<file path="src/rtl/lcd_pkg.sv">
// Shared constants and state types for the character LCD controller.
// Build option: LCD_DIRTY_REFRESH_EN enables the idle-until-dirty refresh mode.
package lcd_pkg;

  localparam logic [7:0] FUNC_2L   = 8'h38;
  localparam logic [7:0] FUNC_1L   = 8'h30;
  localparam logic [7:0] DISP_ON   = 8'h0C;
  localparam logic [7:0] ENTRY_INC = 8'h06;
  localparam logic [7:0] CLEAR     = 8'h01;
  localparam logic [7:0] LINE0     = 8'h80;
  localparam logic [7:0] LINE1     = 8'hC0;

  typedef enum logic [2:0] {
    PWRUP,
    INIT,
    ADDR,
    CHAR,
    IDLE
  } main_st_e;

  typedef enum logic [2:0] {
    T_IDLE,
    T_SETUP,
    T_EHI,
    T_HOLD,
    T_WAIT
  } xfer_st_e;

  function automatic logic [7:0] init_cmd(
    input logic [1:0] step,
    input logic       two_line
  );
    logic [7:0] c;
    case (step)
      2'd0:    c = two_line ? FUNC_2L : FUNC_1L;
      2'd1:    c = DISP_ON;
      2'd2:    c = ENTRY_INC;
      default: c = CLEAR;
    endcase
    return c;
  endfunction

endpackage

</file>
<file path="src/rtl/lcd_xfer.sv">
// One-byte LCD write engine: setup, E pulse, hold, then execution wait.
// Build option: none (LCD_DIRTY_REFRESH_EN only affects the top).
module lcd_xfer
  import lcd_pkg::*;
#(
  parameter int SETUP_CYC   = 4,
  parameter int E_PULSE_CYC = 25,
  parameter int HOLD_CYC    = 4,
  parameter int EXEC_CYC    = 2500,
  parameter int CLEAR_CYC   = 100000
) (
  input  logic       clk,
  input  logic       rst,
  input  logic       start_i,
  input  logic       rs_i,
  input  logic [7:0] byte_i,
  input  logic       long_i,
  output logic       lcd_e_o,
  output logic       lcd_rs_o,
  output logic [7:0] data_o,
  output logic       done_o
);

  xfer_st_e    st_q, st_d;
  logic [31:0] cnt_q, cnt_d;
  logic [7:0]  dat_q, dat_d;
  logic        rs_q, rs_d;
  logic        long_q, long_d;
  logic        e_q, e_d;

  always_ff @(posedge clk or posedge rst) begin
    if (rst) begin
      st_q   <= T_IDLE;
      cnt_q  <= '0;
      dat_q  <= '0;
      rs_q   <= 1'b0;
      long_q <= 1'b0;
      e_q    <= 1'b0;
    end else begin
      st_q   <= st_d;
      cnt_q  <= cnt_d;
      dat_q  <= dat_d;
      rs_q   <= rs_d;
      long_q <= long_d;
      e_q    <= e_d;
    end
  end

  always_comb begin
    st_d   = st_q;
    cnt_d  = cnt_q;
    dat_d  = dat_q;
    rs_d   = rs_q;
    long_d = long_q;
    done_o = 1'b0;
    unique case (st_q)
      T_IDLE: begin
        if (start_i) begin
          st_d   = T_SETUP;
          cnt_d  = 32'(SETUP_CYC - 1);
          dat_d  = byte_i;
          rs_d   = rs_i;
          long_d = long_i;
        end
      end
      T_SETUP: begin
        if (cnt_q == 32'd0) begin
          st_d  = T_EHI;
          cnt_d = 32'(E_PULSE_CYC - 1);
        end else begin
          cnt_d = cnt_q - 32'd1;
        end
      end
      T_EHI: begin
        if (cnt_q == 32'd0) begin
          st_d  = T_HOLD;
          cnt_d = 32'(HOLD_CYC - 1);
        end else begin
          cnt_d = cnt_q - 32'd1;
        end
      end
      T_HOLD: begin
        if (cnt_q == 32'd0) begin
          st_d  = T_WAIT;
          cnt_d = long_q ? 32'(CLEAR_CYC - 1)
                         : 32'(EXEC_CYC - 1);
        end else begin
          cnt_d = cnt_q - 32'd1;
        end
      end
      T_WAIT: begin
        if (cnt_q == 32'd0) begin
          st_d   = T_IDLE;
          done_o = 1'b1;
        end else begin
          cnt_d = cnt_q - 32'd1;
        end
      end
      default: st_d = T_IDLE;
    endcase
  end

  // E comes straight from a flop so the strobe is glitch-free.
  assign e_d      = (st_d == T_EHI);
  assign lcd_e_o  = e_q;
  assign lcd_rs_o = rs_q;
  assign data_o   = dat_q;

endmodule

</file>
<file path="src/rtl/lcd_text_ctrl.sv">
// HD44780 text controller: power-up, init, then buffer refresh to the panel.
// Build option: LCD_DIRTY_REFRESH_EN idles after a frame until a write lands.
module lcd_text_ctrl
  import lcd_pkg::*;
#(
  parameter int COLS        = 16,
  parameter int LINES       = 2,
  parameter int POWERUP_CYC = 750000,
  parameter int SETUP_CYC   = 4,
  parameter int E_PULSE_CYC = 25,
  parameter int HOLD_CYC    = 4,
  parameter int EXEC_CYC    = 2500,
  parameter int CLEAR_CYC   = 100000,
  localparam int CW = $clog2(COLS + 1)
) (
  input  logic          clk,
  input  logic          rst,
  input  logic          wr_valid,
  output logic          wr_ready,
  input  logic          wr_line,
  input  logic [CW-1:0] wr_col,
  input  logic [7:0]    wr_char,
  output logic          wr_err,
  output logic          init_done,
  output logic          frame_done,
  output logic          lcd_e,
  output logic          lcd_rs,
  output logic          lcd_rw,
  output logic          lcd_on,
  output logic          lcd_blon,
  output logic [7:0]    data_lcd
);

  localparam int NCELL = LINES * COLS;
  localparam int IW    = (NCELL > 1) ? $clog2(NCELL) : 1;
  localparam logic [CW-1:0] COLS_C    = CW'(COLS);
  localparam logic [CW-1:0] LAST_COL  = CW'(COLS - 1);
  localparam logic          LAST_LINE = (LINES > 1);
  localparam logic          TWO_LINE  = (LINES > 1);

  main_st_e    st_q, st_d;
  logic [31:0] pw_q, pw_d;
  logic [1:0]  step_q, step_d;
  logic        line_q, line_d;
  logic [CW-1:0] col_q, col_d;
  logic        busy_q, busy_d;
  logic        init_q, init_d;
  logic        frame_q, frame_d;
  logic        err_q;
  logic [7:0]  buf_q [NCELL];

  logic          x_start, x_rs, x_long, x_done;
  logic [7:0]    x_byte;
  logic [7:0]    rd_char;
  logic [IW-1:0] rd_idx, wr_idx;
  logic          wr_acc, wr_inr, wr_line_eff;

  assign wr_line_eff = TWO_LINE ? wr_line : 1'b0;
  assign wr_acc = wr_valid && init_q;
  assign wr_inr = (wr_col < COLS_C) &&
                  (TWO_LINE || !wr_line);
  assign wr_idx = IW'(32'(wr_line_eff) * COLS +
                      32'(wr_col));
  assign rd_idx = IW'(32'(line_q) * COLS +
                      32'(col_q));
  assign rd_char = buf_q[rd_idx];

  always_ff @(posedge clk or posedge rst) begin
    if (rst) begin
      for (int i = 0; i < NCELL; i++) begin
        buf_q[i] <= 8'h20;
      end
    end else if (wr_acc && wr_inr) begin
      buf_q[wr_idx] <= wr_char;
    end
  end

  always_ff @(posedge clk or posedge rst) begin
    if (rst) begin
      err_q <= 1'b0;
    end else if (wr_acc && !wr_inr) begin
      err_q <= 1'b1;
    end
  end

`ifdef LCD_DIRTY_REFRESH_EN
  logic dirty_q, dirty_d;

  always_ff @(posedge clk or posedge rst) begin
    if (rst) begin
      dirty_q <= 1'b0;
    end else begin
      dirty_q <= dirty_d;
    end
  end
`endif

  always_ff @(posedge clk or posedge rst) begin
    if (rst) begin
      st_q    <= PWRUP;
      pw_q    <= '0;
      step_q  <= '0;
      line_q  <= 1'b0;
      col_q   <= '0;
      busy_q  <= 1'b0;
      init_q  <= 1'b0;
      frame_q <= 1'b0;
    end else begin
      st_q    <= st_d;
      pw_q    <= pw_d;
      step_q  <= step_d;
      line_q  <= line_d;
      col_q   <= col_d;
      busy_q  <= busy_d;
      init_q  <= init_d;
      frame_q <= frame_d;
    end
  end

  always_comb begin
    st_d    = st_q;
    pw_d    = pw_q;
    step_d  = step_q;
    line_d  = line_q;
    col_d   = col_q;
    init_d  = init_q;
    frame_d = 1'b0;
    x_rs    = 1'b0;
    x_byte  = 8'h00;
    x_long  = 1'b0;
    unique case (st_q)
      PWRUP: begin
        if (pw_q == 32'(POWERUP_CYC - 1)) begin
          st_d = INIT;
          pw_d = '0;
        end else begin
          pw_d = pw_q + 32'd1;
        end
      end
      INIT: begin
        x_byte = init_cmd(step_q, TWO_LINE);
        x_long = (step_q == 2'd3);
        if (x_done) begin
          if (step_q == 2'd3) begin
            st_d   = ADDR;
            init_d = 1'b1;
            line_d = 1'b0;
            col_d  = '0;
          end else begin
            step_d = step_q + 2'd1;
          end
        end
      end
      ADDR: begin
        x_byte = line_q ? LINE1 : LINE0;
        if (x_done) begin
          st_d  = CHAR;
          col_d = '0;
        end
      end
      CHAR: begin
        x_rs   = 1'b1;
        x_byte = rd_char;
        if (x_done) begin
          if (col_q == LAST_COL) begin
            col_d = '0;
            if (line_q == LAST_LINE) begin
              frame_d = 1'b1;
              line_d  = 1'b0;
`ifdef LCD_DIRTY_REFRESH_EN
              st_d    = IDLE;
`else
              st_d    = ADDR;
`endif
            end else begin
              line_d = 1'b1;
              st_d   = ADDR;
            end
          end else begin
            col_d = col_q + CW'(1);
          end
        end
      end
`ifdef LCD_DIRTY_REFRESH_EN
      IDLE: begin
        if (dirty_q) begin
          st_d = ADDR;
        end
      end
`endif
      default: st_d = PWRUP;
    endcase
  end

  // A byte is launched whenever the engine is free in a sending state.
  always_comb begin
    x_start = ((st_q == INIT) || (st_q == ADDR) ||
               (st_q == CHAR)) && !busy_q;
    busy_d = busy_q;
    if (x_start) begin
      busy_d = 1'b1;
    end else if (x_done) begin
      busy_d = 1'b0;
    end
  end

`ifdef LCD_DIRTY_REFRESH_EN
  // A write on the same clock as the clear wins, forcing another frame.
  always_comb begin
    dirty_d = dirty_q;
    if (wr_acc && wr_inr) begin
      dirty_d = 1'b1;
    end else if ((st_d == ADDR) && (st_q != ADDR) &&
                 !line_d) begin
      dirty_d = 1'b0;
    end
  end
`endif

  lcd_xfer #(
    .SETUP_CYC  (SETUP_CYC),
    .E_PULSE_CYC(E_PULSE_CYC),
    .HOLD_CYC   (HOLD_CYC),
    .EXEC_CYC   (EXEC_CYC),
    .CLEAR_CYC  (CLEAR_CYC)
  ) u_xfer (
    .clk     (clk),
    .rst     (rst),
    .start_i (x_start),
    .rs_i    (x_rs),
    .byte_i  (x_byte),
    .long_i  (x_long),
    .lcd_e_o (lcd_e),
    .lcd_rs_o(lcd_rs),
    .data_o  (data_lcd),
    .done_o  (x_done)
  );

  assign wr_ready   = init_q;
  assign init_done  = init_q;
  assign frame_done = frame_q;
  assign wr_err     = err_q;
  assign lcd_rw     = 1'b0;
  assign lcd_on     = 1'b1;
  assign lcd_blon   = 1'b1;

endmodule

</file>
<file path="config.mk">
export PLATFORM = ihp-sg13g2
export DESIGN_NAME = lcd_text_ctrl
export DESIGN_NICKNAME = d
export VERILOG_FILES = /design/src/rtl/lcd_pkg.sv /design/src/rtl/lcd_xfer.sv /design/src/rtl/lcd_text_ctrl.sv
export SDC_FILE = /design/constraint.sdc
export NUM_CORES = 1
export LEC_CHECK = 0
export BUFFER_PORTS_ARGS = -buffer_cell sg13g2_buf_2
export CAP_MARGIN = 20
export CORE_UTILIZATION = 30
export DETAILED_ROUTE_END_ITERATION = 8
export SLEW_MARGIN = 20
export SYNTH_ARGS = -nofsm -noshare
export SYNTH_HDL_FRONTEND = slang
export SYNTH_SLANG_ARGS = --single-unit
</file>
<file path="constraint.sdc">
create_clock -name clk -period 6.6 [get_ports clk]
set_clock_uncertainty 0.2 [all_clocks]
set_input_delay 0.33 -clock clk [delete_from_list [all_inputs] [get_ports clk]]
set_output_delay 0.33 -clock clk [all_outputs]
set_load 0.005 [all_outputs]
</file>
# After elaboration in Yosys (flattened, before gate mapping)
# Index checks and enable logic that the tools add are counted.
[word_totals] register_bits=349 output_inout_bits=17 elab_cells=157
[classes] n_mux=52 add_sub_neg=6 n_reduce_logical=24 n_lt_le_gt_ge=4 eq_ne=21 bitwise_logic=3
[ops] op="$bwmux 256" count=1
[ops] op="$mux 32" count=6
[ops] op="$pmux 32 s5" count=1
[ops] op="$bmux 8 s5" count=1
[ops] op="$demux 8 s5" count=1
[ops] op="$mux 3" count=11
[ops] op="$add 32x1->32 const B" count=1
[ops] op="$eq 32x20->1 const B" count=1
[ops] op="$logic_not 32->1" count=1
[ops] op="$sub 32x1->32 const B" count=1
[ops] op="$mux 5" count=5
[ops] op="$mux 8" count=3
[ops] op="$pmux 8 s3" count=1
[ops] op="$pmux 6 s3" count=1
[ops] op="$mux 17" count=1
[ops] op="$eq 3x2->1 const B" count=5
[ops] op="$mux 1" count=15
[ops] op="$pmux 3 s5" count=1
[ops] op="$pmux 5 s3" count=1
[ops] op="$ge 6x6->1 const B" count=2
[ops] op="$not 5->6" count=2
[ops] op="$pmux 3 s4" count=1
[ops] op="$add 5x5->5" count=2
[ops] op="$reduce_and 5->1" count=2
[ops] op="25 further kinds" count=43

# Longest topological paths before layout
# Gate-level depths: netlist of the first run.
[depth] depth_word=7 ltp_mapped=10 mapped_depth_nobuf=6

# Cells and area by module
# Synthesis of the first run repeated with hierarchy kept, for this count alone.
[unflattened] hier_cells=1368 area_unflattened_um2=30884.4
[by_module_without_submodules] module="lcd_text_ctrl" n_inst=1 cells_per_inst=1068 seq_area_each_um2=14794.6 area_per_inst_um2=26056.4
[by_module_without_submodules] module="lcd_xfer" n_inst=1 cells_per_inst=300 seq_area_each_um2=2253.5 area_per_inst_um2=4828.0

# Worst setup path before layout of the first run
# OpenSTA, ideal clock, no wires.
[synth_timing] kind="register -> register" from="register u_xfer.cnt_q[0]" to="register u_xfer.cnt_q[29]" path_buffers=3 arrival_time_ns=1.434 path_slack_ns=4.847 required_ns=6.281 setup_ns=0.119 stages_incl_launch_ff=10 cell_sequence="dfrbpq_1 buf_8 or4_1 buf_4 or3_1 buf_4 nor4_2 nor2_2 a21o_1 a21o_1"
[synth_via] elab_chain_len=3 elab_cells_between_ends=9 classes_between="add/sub: 1; eq/ne: 1; mux: 5; reduce/logical: 2"
[synth_rtl] item="start, declared" line="lcd_xfer.sv:25" rtl="logic [31:0] cnt_q, cnt_d;"
[synth_rtl] item="start signal, assigned" line="lcd_xfer.sv:41" rtl="cnt_q <= cnt_d;"
[synth_rtl] item="$sub 32x1->32 / $logic_not 32->1 (equally long branches)"
[synth_rtl] item="$mux 32 (tied with other cells)" line="lcd_xfer.sv:92" rtl="if (cnt_q == 32'd0) begin"
[synth_rtl] item="$pmux 32 s5 / $reduce_and 3->1 (equally long branches)"
# Parallel ways exist; a longest one is shown, timed or not. The select of a mux whose other input is x is not followed.
# A chain may end at the register's enable or synchronous reset.

# Worst setup path in the final report of the first run
[layout_timing] from="input port wr_valid" to="register buf_q[63] (netlist name)"
[layout_via] elab_chain_len=2
[layout_rtl] item="start, declared" line="lcd_text_ctrl.sv:18" rtl="input logic wr_valid,"
[layout_rtl] item="$logic_and 1x1->1" line="lcd_text_ctrl.sv:59" rtl="assign wr_acc = wr_valid && init_q;"
[layout_rtl] item="$logic_and 1x1->1" line="lcd_text_ctrl.sv:73" rtl="end else if (wr_acc && wr_inr) begin"
[layout_rtl] item="end signal, assigned by index" line="lcd_text_ctrl.sv:74" rtl="buf_q[wr_idx] <= wr_char;"
[layout_rtl] item="end, declared" line="lcd_text_ctrl.sv:50" rtl="logic [7:0] buf_q [NCELL];"
# No other way between the ends.

==> results.toml, run 1 <==
[pwr]
p_leak_nw = 4450
p_per_area_nw_per_um2 = 143
peakVddDrop_uv = 4670

[route]
wire_per_inst_um = 36.8
dr.pass1.iters = 4
drt_iter0_markers = 504
postRouteAntennaNets = 0
route.metal4.wl_um = 912
drc_errors = 0
vias = 11300
routed_via_density = 7.19
metal3_length_mm = 28.8
routed_wl_mm = 57.9
drt-metal2-wl_mm = 28.2

[floorplan]
core_region_area_um2 = 102000
nWellTaps = 0
start_util_pct = 30.3
die_w_um = 355
pin_count = 34
die_area_um2 = 126000
die_y_um = 355
core.rowCount = 84

[worst_setup_path]
cpMostUsedCell = "nand2_1"
startpoint_type = "input pin"
crit_buf_inv = 3
crit_fanout = 8
crit_chain = "dlygate4sd3_1 -> buf_2 -> nand2_1 -> nor4_1 -> nand2_1 -> buf_1 -> mux2_1"
cp.arrival_ns = 2.50
critPathTopFamily = "simple AND/OR/NAND/NOR gates"
worstSetupEndpointType = "register"
worst-setup-path-type = "input pin to register"
cpPeakStageDelay_ns = 0.78
crit_required_ns = 6.55
cp_slowest_cell = "nor4_1"

[run_status]
outcome = "finished, final reports clean"

[placement]
place_congestion = 0.481
numPortBuffers = 30
dp_hpwl_mm = 43.1
postPlaceCellArea_um2 = 31200

[timing]
min_period_ns = 2.55
rsz0062_at_grt = "false"
maxSlewViolCount = 0
fin_setup_tns_ns = 0
finalCritPeriodShare_pct = 38.6
tightestPinTransition_ns = 0.999
setup_viol = 0
fmax_mhz = 393
maxSlewHeadroom_pct = 60.1
drv_fanout = 0
finalHoldViolCount = 0

[grt]
grt_max_degree = 9
grt_pass1_wl_mm = 89.1
overflow = 0
antenna_found_initial = 0
track_usage_pct = 5.95
grt_pass1_vias = 12300

[cells_and_area]
mostFrequentLayoutCell = "dfrbpq_1"
nets = 1588
final_area_um2 = 33800
syn_to_final_growth_pct = 10.0
layout-drive-gt1-share_pct = 5.97
final_cell_mix = "dfrbpq_1 (348), mux2_1 (249), buf_1 (177), o21ai_1 (122), nand2_1 (119)"
n_antenna_cell = 0

[hold_path]
min_path_type = "input pin to register"

[synthesis]
syn_area_um2 = 30700
synth_seq_cells = 348
synth_area_leaders = "dfrbpq_1 (55%), mux2_1 (15%), mux4_1 (6.6%), o21ai_1 (3.6%), buf_1 (3.0%)"
synth_top_area_share_pct = 55.5
ys_seq_area_share_pct = 55.5
synth_cell_types = 35
netlist_instances = 1451
yosys_warnings = 1
syn_avg_cell_area_um2 = 21.2
yosysTopAreaCell = "dfrbpq_1"

[cts]
htreeDepth = 3
cts.path.max_buffers = 3
cts.clk_slew.worst_paths_ns = 0.03
numCtsBuffers = 53
cts_tree = "built"
root_buffer = "buf_16"
clock_latency_ns = 0.27
cts_sinks = 348
postCtsSetupBuffers = 0

[job]
maxCapViolations = 0
## layout make-up
class                   count  area (µm²)
inverters                  33         180
flip-flops and latches    348       17000
clock inverters             1        10.9
multi-input cells         924       12400
clock buffers              57        2590
repair buffers            208        1570
fillers                  6305       67700
tie cells                   3        21.8
## final timing paths
kind	startpoint	end	slack, ns	depth (start not counted)
worst max register to register	col_q[0]$_DFFE_PP0P_	u_xfer.data_o[3]$_DFFE_PP0P_	4.18	7
min in group asynchronous	rst	buf_q[39]$_DFFE_PP0P_	0.27	2
max in group asynchronous	rst	buf_q[168]$_DFFE_PP0P_	4.36	9
worst min-delay path	wr_col[4]	wr_err$_DFFE_PP0P_	0.07	3
worst max-delay path	wr_valid	buf_q[63]$_DFFE_PP0P_	4.05	7
worst min register to register	u_xfer.cnt_q[31]$_DFFE_PP0P_	u_xfer.cnt_q[31]$_DFFE_PP0P_	0.07	2
## synth_stat cells
library cell  instances
nor2_2                1
inv_1                33
a21oi_1              42
nor3_1               35
tielo                 1
nand4_1              10
nand2_1             119
tiehi                 1
buf_8                 1
nor2b_1              12
a21o_1               16
nor4_2                4
and4_1                3
mux2_1              249
and2_1               15
and3_1               10
a22oi_1              13
a21oi_2               1
xnor2_1              20
nor2_1               65
dfrbpq_1            348
or2_1                11
a221oi_1             12
nand3b_1              6
mux4_1               53
buf_2                14
nor4_1               21
or4_1                 4
nand2b_1             33
buf_4                 2
xor2_1               12
o21ai_1             122
nand3_1              30
or3_1                 5
buf_1               127
## per-stage QoR
step	hold slack [ns]	total power (W)	utilization [%]	setup slack [ns]	cells
2_1_floorplan	0.0453	0.00296	-	0.00166	1452
3_3_place_gp	0.0552	0.00294	30.7	4.10	1515
3_5_place_dp	0.0760	0.00294	30.7	4.03	1515
4_1_cts	0.0242	0.00482	33.3	4.07	1574
5_1_grt	0.0321	0.00491	33.3	3.90	1574
6_report	0.0749	0.00482	33.3	4.05	1574
## worst register-to-register path, stage by stage (launching register included)
cell and delay, ns:
dfrbpq_1 0.30, buf_1 0.28, buf_1 0.21, buf_1 0.35, mux4_1 0.32, mux2_1 0.17
a221oi_1 0.32, a22oi_1 0.12
## logic make-up after synthesis
| group | Yosys count | share of synthesized area (%) |
|---|---|---|
| compound gates | 206 | 6.57 |
| xor+xnor | 32 | 1.51 |
| buf+inv | 177 | 4.17 |
| flops | 348 | 55.5 |
| mux | 302 | 21.3 |
| other cells | 2 | 0.0472 |
| simple gates | 384 | 11.0 |
## state kept, by name, indices dropped and copies added (netlist names), 2 cells and up
| name | count |
|---|---|
| u_xfer.st_q | 3 |
| u_xfer.data_o | 8 |
| buf_q | 256 |
| col_q | 5 |
| step_q | 2 |
| st_q | 2 |
| u_xfer.cnt_q | 32 |
| pw_q | 32 |
## per-layer routing
metal | up-vias | part of all wire [%] | track usage, %
Metal5 | - | 0.041 | 0
Metal4 | 5 | 1.6 | 0.0804
Metal3 | 160 | 50 | 10.7
Metal2 | 5464 | 49 | 13.2
Metal1 | 5693 | - | -
## what timing repair did
item / in CTS / in global routing
hold endpoints to repair: 1 / 0
hold buffers: 1 / 0
gates resized for setup: 0 / 0
## report_power, final
group          internal, W  total [W]  switching, W
logic            0.0000119  0.0000644     0.0000523
clock network      0.00126    0.00190      0.000642
registers          0.00285    0.00285             0
total              0.00412    0.00482      0.000694
(Power assumes the default switching activity.)
==> inputs of run 2 (changes only) <==
Clock period 6.6 ns to 2.3 ns, I/O delays scaled along.
==> run 2 against run 1 <==
Clock power increased to 2.8 times the previous value. Critical path depth increased by 1. Hold slack got worse by 0.0091 ns. Final area increased by 1.2%. First-iteration DRC count increased by 13%. Critical path type is now register to register. Largest power group unchanged.
==> results.toml, run 2 (synthesized netlist as in run 1, its figures left out) <==
[run_status]
outcome = "finished, final reports clean"

[worst_setup_path]
cpMostUsedCell = "buf_1"
crit_path_start = "u_xfer.cnt_q[0]$_DFFE_PP0P_"
timing.rr.end = "st_q[0]$_DFFE_PP0P_"
crit_chain = "or4_1 -> or3_1 -> nor4_1 -> buf_1 -> buf_1 -> nand3_1 -> o21ai_1 -> a221oi_1"
crit_required_ns = 2.23
cp_slowest_cell = "or4_1"
cpPeakStageDelay_ns = 0.31
reg2reg_slack_ns = 0.32
critPathTopFamily = "simple AND/OR/NAND/NOR gates"
worst-setup-path-type = "register to register"
crit_buf_inv = 2
rr_startpoint = "u_xfer.cnt_q[0]$_DFFE_PP0P_"
crit_cells = 8
rr_worst_depth = 8
startpoint_type = "register"
cp.arrival_ns = 1.91
worstSetupEndpointType = "register"
crit_fanout = 8

[floorplan]
die_area_um2 = 126000
core.rowCount = 84
core_region_area_um2 = 102000
die_y_um = 355
nWellTaps = 0
pin_count = 34
start_util_pct = 30.3
die_w_um = 355

[job]
maxCapViolations = 0

[route]
drt_iter0_markers = 569
wire_per_inst_um = 35.7
routed_via_density = 7.07
dr.pass1.iters = 4
vias = 11400
highest_layer = "Metal5"
metal3_length_mm = 27.6
drt-metal2-wl_mm = 28.6
route.metal4.wl_mm = 1.03
postRouteAntennaNets = 0
drc_errors = 0
routed_wl_mm = 57.3

[cells_and_area]
nets = 1619
fillers = 6238
final_util_pct = 33.7
syn_to_final_growth_pct = 11.4
layout-drive-gt1-share_pct = 7.54
mostFrequentLayoutCell = "dfrbpq_1"
largest_register = "buf_q"
largest_reg_flops = 256
final_cell_mix = "dfrbpq_1 (348), mux2_1 (249), buf_1 (172), o21ai_1 (122), nand2_1 (119)"
reg_top3 = "buf_q (256), pw_q (32), u_xfer.cnt_q (32)"
n_antenna_cell = 0

[hold_path]
holdPathStages = 2
min_delay_worst_endpoint = "u_xfer.cnt_q[31]$_DFFE_PP0P_"
hp-start = "u_xfer.cnt_q[31]$_DFFE_PP0P_"
min_path_type = "register to register"

[placement]
place_congestion = 0.479
numPortBuffers = 30
dp_slack_ns = 0.303
dp_hpwl_mm = 42.6

[timing]
tightestPinTransition_ns = 0.428
drv_fanout = 0
min_period_ns = 1.98
fin_ws_ns = 0.319
fin_setup_tns_ns = 0
setup_viol = 0
maxSlewHeadroom_pct = 82.9
finalHoldViolCount = 0
maxSlewViolCount = 0
finalCritPeriodShare_pct = 86.1
rsz0062_at_grt = "false"
fmax_mhz = 505

[cts]
root_buffer = "buf_16"
htreeDepth = 3
cts_tree = "built"
cts.path.max_buffers = 3
cts_sinks = 348
cts.clk_slew.worst_paths_ns = 0.02
cts_hold_buf = 11
clock_latency_ns = 0.27
numCtsBuffers = 53
postCtsSetupBuffers = 0
cts-resized-gates = 0

[grt]
grt_pass1_wl_mm = 88.2
overflow = 0
grt_pass1_vias = 12400
track_usage_pct = 5.88
antenna_found_initial = 0
grt_max_degree = 9

[pwr]
peakVddDrop_uv = 4300
p_per_area_nw_per_um2 = 403
p_leak_nw = 4430
[run 2: cell count changes in the layout (fill, tap and decap cells not counted), sizes merged]
| cell | change |
|---|---|
| dlygate4sd3 | +10 |
| buf | +21 |
[run 2: layer usage]
| layer | up-vias | track usage, % |
|---|---|---|
| Metal1 | 5757 | - |
| Metal2 | 5438 | 13.5 |
| Metal5 | - | 0 |
| Metal3 | 150 | 10.3 |
| Metal4 | 5 | 0.0436 |
[run 2: through the flow]
step | hold WS (ns) | power, W | instances | instance area (µm²)
after global placement | 0.0632 | 0.00843 | 1536 | 31500
after floorplan | 0.0255 | 0.00837 | 1452 | 30800
final | 0.0658 | 0.0138 | 1605 | 34200
after CTS | 0.0214 | 0.0138 | 1605 | 34200
after detailed placement | 0.0636 | 0.00844 | 1536 | 31500
after global routing | 0.0607 | 0.0141 | 1605 | 34200
[run 2: how the worst max path moves through the flow]
stage	endpoint	slack, ns
final	st_q[0]$_DFFE_PP0P_	0.32
after global routing	st_q[0]$_DFFE_PP0P_	0.07
after CTS	st_q[0]$_DFFE_PP0P_	0.28
after detailed placement	st_q[0]$_DFFE_PP0P_	0.30
after global placement	st_q[0]$_DFFE_PP0P_	0.30
after floorplan	buf_q[0]$_DFFE_PP0P_	0.27
[run 2: cell type report]
class / count / area (µm²) / share of cell area, %
Timing Repair Buffer: 239 / 1980 / 5.79
Multi-Input combinational cell: 924 / 12400 / 36.2
Tie cell: 3 / 21.8 / 0.0636
Clock buffer: 57 / 2590 / 7.55
Sequential cell: 348 / 17000 / 49.8
Inverter: 33 / 185 / 0.541
Clock inverter: 1 / 10.9 / 0.0318
[run 2: report_power, final]
group	total, W	switching [W]	internal, W
logic	0.000196	0.000150	0.0000451
registers	0.00819	0	0.00819
clock network	0.00541	0.00181	0.00361
[run 2: worst register-to-register path: stages, from the launching register on]
cell and delay [ns]:
dfrbpq_1 0.23, or4_1 0.31, or3_1 0.23, nor4_1 0.31, buf_1 0.21, buf_1 0.14, nand3_1 0.10, o21ai_1 0.06
a221oi_1 0.05
